## src/rtl/csr_access_unit_pkg.sv

```systemverilog
// Shared types for the CSR access unit: instruction ops, FSM states and CSR file commands.
package csr_access_unit_pkg;

    typedef enum logic [2:0] {
        CSR_OP_RW  = 3'd0,
        CSR_OP_RS  = 3'd1,
        CSR_OP_RC  = 3'd2,
        CSR_OP_RWI = 3'd4,
        CSR_OP_RSI = 3'd5,
        CSR_OP_RCI = 3'd6
    } csr_op_e;

    typedef enum logic [1:0] {
        IDLE  = 2'd0,
        READ  = 2'd1,
        WRITE = 2'd2,
        RESP  = 2'd3
    } csr_acc_state_e;

    typedef enum logic [2:0] {
        CSR_N = 3'd0,
        CSR_R = 3'd2,
        CSR_I = 3'd4,
        CSR_W = 3'd5,
        CSR_S = 3'd6,
        CSR_C = 3'd7
    } ctrl_reg_cmd_e;

    // Encodings 3 and 7 have both low bits set; bit 2 selects the immediate form.
    function automatic logic op_is_valid(input logic [2:0] op);
        return op[1:0] != 2'b11;
    endfunction

    function automatic logic op_is_imm(input logic [2:0] op);
        return op[2];
    endfunction

endpackage

```

## src/rtl/csr_access_unit_if.sv

```systemverilog
// Request/response handshakes plus the CSR file command bus; master = access unit side.
interface csr_access_unit_if #(
    parameter int DATA_W = 32,
    parameter int ADDR_W = 12
);
    import csr_access_unit_pkg::*;

    logic              req_valid;
    logic              req_ready;
    logic [2:0]        req_op;
    logic [ADDR_W-1:0] req_addr;
    logic [DATA_W-1:0] req_src;
    logic [4:0]        req_uimm;

    logic              resp_valid;
    logic              resp_ready;
    logic [DATA_W-1:0] resp_rdata;
    logic              resp_illegal;

    ctrl_reg_cmd_e     csr_cmd;
    logic [ADDR_W-1:0] csr;
    logic [DATA_W-1:0] csr_wdata;
    logic [DATA_W-1:0] csr_rdata;
    logic              csr_stall;
    logic              csr_read_illegal;
    logic              csr_write_illegal;

    modport master (
        input  req_valid, req_op, req_addr, req_src, req_uimm, resp_ready,
               csr_rdata, csr_stall, csr_read_illegal, csr_write_illegal,
        output req_ready, resp_valid, resp_rdata, resp_illegal,
               csr_cmd, csr, csr_wdata
    );

    modport slave (
        output req_valid, req_op, req_addr, req_src, req_uimm, resp_ready,
               csr_rdata, csr_stall, csr_read_illegal, csr_write_illegal,
        input  req_ready, resp_valid, resp_rdata, resp_illegal,
               csr_cmd, csr, csr_wdata
    );

endinterface

```

## src/rtl/csr_access_unit_modify.sv

```systemverilog
// Read-modify-write datapath: new CSR value and whether a write is needed at all.
module csr_modify
    import csr_access_unit_pkg::*;
#(
    parameter int DATA_W = 32
) (
    input  logic [2:0]        op_i,
    input  logic [DATA_W-1:0] old_i,
    input  logic [DATA_W-1:0] opnd_i,
    output logic [DATA_W-1:0] new_o,
    output logic              wneed_o
);

    // Register and immediate forms share the low two bits, so decode on those only.
    always_comb begin
        new_o   = old_i;
        wneed_o = 1'b0;
        unique case (op_i[1:0])
            2'b00: begin
                new_o   = opnd_i;
                wneed_o = 1'b1;
            end
            2'b01: begin
                new_o   = old_i | opnd_i;
                wneed_o = |opnd_i;
            end
            2'b10: begin
                new_o   = old_i & ~opnd_i;
                wneed_o = |opnd_i;
            end
            default: begin
                new_o   = old_i;
                wneed_o = 1'b0;
            end
        endcase
    end

endmodule

```

## src/rtl/csr_access_unit.sv

```systemverilog
// CSR instruction initiator: read, modify, write, respond; one instruction in flight.
// Optional write counter enabled by defining CSR_ACCESS_PERF_EN.
module csr_access_unit
    import csr_access_unit_pkg::*;
#(
    parameter int DATA_W = 32,
    parameter int ADDR_W = 12
) (
    input  logic                 clk,
    input  logic                 rst_n,
    csr_access_unit_if.master    bus,
    output logic [31:0]          perf_writes
);

    csr_acc_state_e    state_q, state_d;
    logic [2:0]        op_q, op_d;
    logic [ADDR_W-1:0] addr_q, addr_d;
    logic [DATA_W-1:0] opnd_q, opnd_d;
    logic [DATA_W-1:0] old_q, old_d;
    logic [DATA_W-1:0] new_q, new_d;
    logic              illegal_q, illegal_d;

    logic [DATA_W-1:0] modify_new;
    logic              modify_wneed;

    csr_modify #(.DATA_W(DATA_W)) u_modify (
        .op_i    (op_q),
        .old_i   (bus.csr_rdata),
        .opnd_i  (opnd_q),
        .new_o   (modify_new),
        .wneed_o (modify_wneed)
    );

    always_ff @(posedge clk or negedge rst_n) begin
        if (!rst_n) begin
            state_q   <= IDLE;
            op_q      <= '0;
            addr_q    <= '0;
            opnd_q    <= '0;
            old_q     <= '0;
            new_q     <= '0;
            illegal_q <= 1'b0;
        end else begin
            state_q   <= state_d;
            op_q      <= op_d;
            addr_q    <= addr_d;
            opnd_q    <= opnd_d;
            old_q     <= old_d;
            new_q     <= new_d;
            illegal_q <= illegal_d;
        end
    end

    always_comb begin
        state_d          = state_q;
        op_d             = op_q;
        addr_d           = addr_q;
        opnd_d           = opnd_q;
        old_d            = old_q;
        new_d            = new_q;
        illegal_d        = illegal_q;
        bus.req_ready    = 1'b0;
        bus.resp_valid   = 1'b0;
        bus.resp_rdata   = '0;
        bus.resp_illegal = 1'b0;
        bus.csr_cmd      = CSR_N;
        bus.csr          = '0;
        bus.csr_wdata    = '0;

        unique case (state_q)
            IDLE: begin
                bus.req_ready = 1'b1;
                if (bus.req_valid) begin
                    op_d      = bus.req_op;
                    addr_d    = bus.req_addr;
                    opnd_d    = op_is_imm(bus.req_op) ? {{(DATA_W-5){1'b0}}, bus.req_uimm}
                                                      : bus.req_src;
                    illegal_d = 1'b0;
                    state_d   = READ;
                end
            end
            READ: begin
                bus.csr = addr_q;
                if (!bus.csr_stall) begin
                    old_d = bus.csr_rdata;
                    new_d = modify_new;
                    if (!op_is_valid(op_q) || bus.csr_read_illegal) begin
                        illegal_d = 1'b1;
                        state_d   = RESP;
                    end else if (modify_wneed && bus.csr_write_illegal) begin
                        illegal_d = 1'b1;
                        state_d   = RESP;
                    end else if (modify_wneed) begin
                        illegal_d = 1'b0;
                        state_d   = WRITE;
                    end else begin
                        illegal_d = 1'b0;
                        state_d   = RESP;
                    end
                end
            end
            WRITE: begin
                bus.csr       = addr_q;
                bus.csr_cmd   = CSR_W;
                bus.csr_wdata = new_q;
                if (!bus.csr_stall) begin
                    state_d = RESP;
                end
            end
            RESP: begin
                bus.resp_valid   = 1'b1;
                bus.resp_illegal = illegal_q;
                bus.resp_rdata   = illegal_q ? '0 : old_q;
                if (bus.resp_ready) begin
                    state_d = IDLE;
                end
            end
            default: state_d = IDLE;
        endcase
    end

`ifdef CSR_ACCESS_PERF_EN
    logic [31:0] perf_q;
    logic        write_commit;

    assign write_commit = (state_q == WRITE) && !bus.csr_stall;

    always_ff @(posedge clk or negedge rst_n) begin
        if (!rst_n) begin
            perf_q <= '0;
        end else if (write_commit) begin
            perf_q <= perf_q + 32'd1;
        end
    end

    assign perf_writes = perf_q;
`else
    assign perf_writes = '0;
`endif

endmodule

```

## src/flat_wrapper.sv

```systemverilog
// flat-port wrapper written by rule: the top's interface ports become plain ports
module csr_access_unit_flat import csr_access_unit_pkg::*;
#(
    parameter int DATA_W = 32,
    parameter int ADDR_W = 12
)
  (clk, rst_n, perf_writes, bus_req_valid, bus_req_op, bus_req_addr, bus_req_src, bus_req_uimm, bus_resp_ready, bus_csr_rdata, bus_csr_stall, bus_csr_read_illegal, bus_csr_write_illegal, bus_req_ready, bus_resp_valid, bus_resp_rdata, bus_resp_illegal, bus_csr_cmd, bus_csr, bus_csr_wdata);
  csr_access_unit_if #(.DATA_W(DATA_W), .ADDR_W(ADDR_W)) bus_i ();
  input  logic clk;
  input  logic rst_n;
  output logic [31:0] perf_writes;
  input wire logic [$bits(bus_i.req_valid)-1:0] bus_req_valid;
  input wire logic [$bits(bus_i.req_op)-1:0] bus_req_op;
  input wire logic [$bits(bus_i.req_addr)-1:0] bus_req_addr;
  input wire logic [$bits(bus_i.req_src)-1:0] bus_req_src;
  input wire logic [$bits(bus_i.req_uimm)-1:0] bus_req_uimm;
  input wire logic [$bits(bus_i.resp_ready)-1:0] bus_resp_ready;
  input wire logic [$bits(bus_i.csr_rdata)-1:0] bus_csr_rdata;
  input wire logic [$bits(bus_i.csr_stall)-1:0] bus_csr_stall;
  input wire logic [$bits(bus_i.csr_read_illegal)-1:0] bus_csr_read_illegal;
  input wire logic [$bits(bus_i.csr_write_illegal)-1:0] bus_csr_write_illegal;
  output wire logic [$bits(bus_i.req_ready)-1:0] bus_req_ready;
  output wire logic [$bits(bus_i.resp_valid)-1:0] bus_resp_valid;
  output wire logic [$bits(bus_i.resp_rdata)-1:0] bus_resp_rdata;
  output wire logic [$bits(bus_i.resp_illegal)-1:0] bus_resp_illegal;
  output wire logic [$bits(bus_i.csr_cmd)-1:0] bus_csr_cmd;
  output wire logic [$bits(bus_i.csr)-1:0] bus_csr;
  output wire logic [$bits(bus_i.csr_wdata)-1:0] bus_csr_wdata;
  assign bus_i.req_valid = bus_req_valid;
  assign bus_i.req_op = bus_req_op;
  assign bus_i.req_addr = bus_req_addr;
  assign bus_i.req_src = bus_req_src;
  assign bus_i.req_uimm = bus_req_uimm;
  assign bus_i.resp_ready = bus_resp_ready;
  assign bus_i.csr_rdata = bus_csr_rdata;
  assign bus_i.csr_stall = bus_csr_stall;
  assign bus_i.csr_read_illegal = bus_csr_read_illegal;
  assign bus_i.csr_write_illegal = bus_csr_write_illegal;
  assign bus_req_ready = bus_i.req_ready;
  assign bus_resp_valid = bus_i.resp_valid;
  assign bus_resp_rdata = bus_i.resp_rdata;
  assign bus_resp_illegal = bus_i.resp_illegal;
  assign bus_csr_cmd = bus_i.csr_cmd;
  assign bus_csr = bus_i.csr;
  assign bus_csr_wdata = bus_i.csr_wdata;
  csr_access_unit #(.DATA_W(DATA_W), .ADDR_W(ADDR_W)) u_core (.clk(clk), .rst_n(rst_n), .bus(bus_i), .perf_writes(perf_writes));
endmodule
```

## config.mk

```make
export PLATFORM = ihp-sg13g2
export DESIGN_NAME = csr_access_unit_flat
export DESIGN_NICKNAME = d
export VERILOG_FILES = /design/src/rtl/csr_access_unit_pkg.sv /design/src/rtl/csr_access_unit_if.sv /design/src/rtl/csr_access_unit_modify.sv /design/src/rtl/csr_access_unit.sv /design/src/flat_wrapper.sv
export SDC_FILE = /design/constraint.sdc
export NUM_CORES = 1
export LEC_CHECK = 0
export ABC_AREA = 0
export BUFFER_PORTS_ARGS = -buffer_cell sg13g2_buf_2
export CAP_MARGIN = 25
export CORE_MARGIN = 35
export CORE_UTILIZATION = 30
export CTS_BUF_LIST = sg13g2_buf_16
export DETAILED_ROUTE_END_ITERATION = 16
export SLEW_MARGIN = 20
export SYNTH_ARGS = -nofsm -noshare
export SYNTH_HDL_FRONTEND = slang
export SYNTH_HIERARCHICAL = 1
export SYNTH_SLANG_ARGS = --single-unit
```

## constraint.sdc

```tcl
create_clock -name clk -period 3.29 [get_ports clk]
set_input_delay 0.329 -clock clk [delete_from_list [all_inputs] [get_ports clk]]
set_output_delay 0.329 -clock clk [all_outputs]
set_load 0.1 [all_outputs]
```

# ---- Word-level counts from Yosys, hierarchy flattened
# Index checks and enable logic that the tools add are counted.
dict set report word_totals {
  output_inout_bits 114
  in_bits 91
  ff_bits 113
  word_cells 58
}
dict set report classes {
  eq_ne 10
  mux 24
  bitwise_logic 4
  reduce_logical 13
}
# cell count
set ops {}
lappend ops {{$mux W32} 4}
lappend ops {{$pmux W32 S3} 1}
lappend ops {{$and A32 B32 Y32} 1}
lappend ops {{$not A32 Y32} 1}
lappend ops {{$or A32 B32 Y32} 1}
lappend ops {{$reduce_or A32 Y1} 1}
lappend ops {{$mux W12} 1}
lappend ops {{$mux W2} 6}
lappend ops {{$ne A2 B2 Y1 const B} 5}
lappend ops {{$mux W1} 8}
lappend ops {{$pmux W2 S4} 1}
lappend ops {{$eq A2 B2 Y1 const B} 3}
lappend ops {{$eq A2 B1 Y1 const B} 2}
lappend ops {{$logic_not A2 Y1} 2}
lappend ops {{$pmux W1 S2} 2}
lappend ops {{$reduce_and A2 Y1} 2}
lappend ops {{$reduce_and A4 Y1} 1}
lappend ops {{$reduce_or A2 Y1} 2}
lappend ops {{$mux W3} 1}
lappend ops {{$reduce_and A3 Y1} 1}
lappend ops {{$reduce_bool A2 Y1} 1}
lappend ops {{$logic_and A1 B1 Y1} 1}
lappend ops {{$logic_not A1 Y1} 1}
lappend ops {{$logic_or A1 B1 Y1} 1}
lappend ops {{$not A1 Y1} 1}

# ---- Depth between registers and ports, before layout
dict set report logic_depth {
  depth_word 8
  ltp_mapped 7
  mapped_depth_nobuf 7
}

# ---- Modules after synthesis
# The synthesis kept the hierarchy.
# mod area_each_um2 cells_each seq_area_each_um2 n_inst
set modules_own_cells {}
lappend modules_own_cells {csr_access_unit 9621.8 418 5584.7 1}
lappend modules_own_cells {csr_modify 1404.3 153 0.0 1}

# ---- Worst setup path after synthesis
# Ideal clock, no wire load.
dict set report synth_timing {
  kind {register to output}
  start {register u_core.state_q[1]}
  end {output port bus_csr_wdata[21]}
  stages_incl_launch_ff 6
  n_path_buf 2
  arrival_time_ns 1.076
  required_ns 2.961
  setup_slack_ns 1.885
  path_cell_list {dfrbpq_1 > buf_8 > inv_1 > nor2_2 > buf_2 > and2_1}
}
dict set report synth_via {
  elab_chain_len 2
}
# item line_no
set synth_lines {}
lappend synth_lines {{start, declared} csr_access_unit.sv:15} ;# csr_acc_state_e state_q, state_d;
lappend synth_lines {{start signal, assigned} csr_access_unit.sv:44} ;# state_q <= state_d;
lappend synth_lines {{$eq A2 B2 Y1} csr_access_unit.sv:70} ;# unique case (state_q)
lappend synth_lines {{$mux W32} csr_access_unit.sv:70}
lappend synth_lines {{end, declared} flat_wrapper.sv:28} ;# output wire logic [$bits(bus_i.csr_wdata)-1:0] bus_csr_wdata;
# Every way passes these cells.

# ---- Final worst setup path
dict set report layout_timing {
  start {register u_core.state_q[1]}
  end {output port bus_csr_wdata[22]}
}
# Same word-level chain as after synthesis.

==> flow_metrics.tcl <==
set metrics [dict create \
    path_depth 7 \
    globalplace.congestion 0.533 \
    dp_cells 763 \
    cts_hold_buf 0 \
    worst_ep_required_time_ns 2.96 \
    drv_fanout 1 \
    drive_above_1_share_pct 28.1 \
    vias 4548 \
    drtAntennaViolNets 0 \
    cp-endpoint "bus_csr_wdata[22]" \
    grt_start_max_net_pins 17 \
    cap_violations 0 \
    finalClockSkew_ns 0.00721 \
    viasPerCell 5.50 \
    cts_setup_buffers 0 \
    grt_overflow_total 0 \
    grt_pass1_wl_microns 41400 \
    antenna_found_initial 0 \
    p_leak_uw 1.42 \
    hpwl_microns 24100 \
    ir_worst_vdd_v 0.0109 \
    r2r_end "u_core/opnd_q[27]$_DFFE_PN0P_" \
    path_max_fanout 8 \
    io_buffers 171 \
    hold_path.class "in -> reg" \
    violations "fanout limit" \
    critPathLaunch "u_core/state_q[1]$_DFFE_PN0P_" \
    syn_area_per_cell_sq_um 19.3 \
    relSlewSlack_pct 89.7 \
    crit_path_frequent_cell "buf_1" \
    period_needed_ns 2.03 \
    syn_area_sq_mm 0.0110 \
    nNetsFinal 905 \
    clk_pin_slew_worst_paths_ns 0.02 \
    tap_cells 0 \
    fillCellCount 2151 \
    maxSlewViolCount 0 \
    final_hold_viol_count 0 \
    firstDrtPassIters 4 \
    cts_resized 0 \
    power_uw 8870 \
    reg2regPathDepth 6 \
    fmax_ghz 0.493 \
    powerDensity_mw_per_mm2 608 \
    fin_setup_tns_ns 0 \
    rsz0062_at_grt "false" \
    critPathTopFamily "buffers and inverters" \
    clkLatencyLatePin_ns 0.29 \
    io_pins 205 \
    design_area_sq_mm 0.0146 \
    clock_path_buffers 3 \
    outcome "finished with violations" \
    crit_chain "inv_1 > nor2_2 > buf_1 > buf_1 > buf_1 > and2_1 > buf_2" \
    finalSetupViolations 0 \
    area.growth.synth_to_final_pct 33.2 \
    synth_warnings 5 \
    start_util_pct 31.0 \
    placementRows 49 \
    max_stage_delay_ns 0.27 \
    path_class "reg -> out" \
    fp.dieH_microns 261 \
    fin_cells 827 \
    core_area_sq_mm 0.0354 \
    postSynthCellCount 569 \
    drc 0 \
    grt_usage_pct 5.63 \
    drtIter0Drc 163 \
    crit_buf_inv 5 \
    die-area_sq_mm 0.0682 \
    antenna_cells 0 \
    numCtsBuffers 49 \
    r2r_setup_slack_ns 1.77 \
    final_util_pct 41.2 \
    r2r-start "u_core/state_q[0]$_DFFE_PN0P_" \
    cts-root-buf "buf_16" \
    htreeDepth 5 \
    end_kind "output pin" \
    wl_per_cell_microns 35.6 \
    tightest_slew_ns 0.258 \
    start_kind "flop" \
    cp_slowest_cell "dfrbpq_1" \
    cts_tree "built" \
    cts.sink_count 113 \
    period_share_pct 61.7 \
    die_x_microns 261 \
    cp.arrival_ns 1.70 \
    grt_pass1_vias 4913 \
    place_area_sq_mm 0.0123 \
    postRouteWirelength_microns 29500 \
]
layout make-up:
| cell class | instances | area, sq um | area share [%] |
|---|---|---|---|
| Timing Repair Buffer | 232 | 1990 | 13.7 |
| Clock buffer | 49 | 2220 | 15.2 |
| Clock inverter | 15 | 81.6 | 0.559 |
| Tie cell | 33 | 240 | 1.64 |
| Inverter | 38 | 207 | 1.42 |
| Multi-Input combinational cell | 347 | 4310 | 29.6 |
| Sequential cell | 113 | 5540 | 37.9 |
metrics by stage:
step | setup slack [ns] | hold slack [ns]
6_report | 1.26 | 0.239
5_1_grt | 1.09 | 0.195
4_1_cts | 1.23 | 0.196
3_5_place_dp | 1.54 | 0.309
3_3_place_gp | 1.59 | 0.308
2_1_floorplan | 1.89 | 0.298
routing by layer:
layer | track usage, % | vias up | wire [microns]
Metal5 | 0 | - | 0
Metal3 | 9.28 | 31 | 13300
Metal1 | - | 2424 | -
Metal2 | 13.6 | 2093 | 16000
Metal4 | 0 | 0 | 117
power by group:
| group | switching, uW | internal (uW) |
|---|---|---|
| clock network | 700 | 2170 |
| logic | 1930 | 991 |
| registers | 313 | 2770 |
worst register-to-register path: stages, from the launching register on:
cell      delay [ns]
dfrbpq_1        0.28
nor2_2          0.09
nand2_2         0.12
buf_1           0.24
buf_1           0.26
buf_1           0.22
mux2_1          0.19
registers in the layout (all words and copies together) (netlist names):
register,cells
u_core/addr_q,12
u_core/illegal_q,1
u_core/old_q,32
u_core/state_q,2
u_core/opnd_q,32
u_core/op_q,2
u_core/new_q,32
worst min path at each step:
stage,start,endpoint,slack (ns),depth (start not counted)
after global placement,u_core/old_q[11]$_DFFE_PN0P_,u_core/old_q[11]$_DFFE_PN0P_,0.31,1
after floorplan,u_core/old_q[22]$_DFFE_PN0P_,u_core/old_q[22]$_DFFE_PN0P_,0.30,1
after global routing,bus_csr_rdata[7],u_core/old_q[7]$_DFFE_PN0P_,0.19,2
final,bus_req_addr[0],u_core/addr_q[0]$_DFFE_PN0P_,0.24,2
after CTS,bus_csr_rdata[7],u_core/old_q[7]$_DFFE_PN0P_,0.20,2
after detailed placement,u_core/old_q[22]$_DFFE_PN0P_,u_core/old_q[22]$_DFFE_PN0P_,0.31,1
placed cells by master, fill, tap and decap left out:
cell type,count
a21o_1,2
buf_1,61
xor2_1,1
nand2b_1,1
nor2_1,1
nand4_1,2
tielo,33
nor4_1,3
nor2_2,4
mux2_1,116
buf_2,171
nand2_2,1
a221oi_1,1
nor2b_1,59
a21oi_1,1
buf_16,49
nor4_2,6
and2_1,76
o21ai_1,68
nand2b_2,1
dfrbpq_1,113
nand2_1,2
inv_1,53
nor3_1,1
nand3_1,1
(Power assumes the default switching activity.)
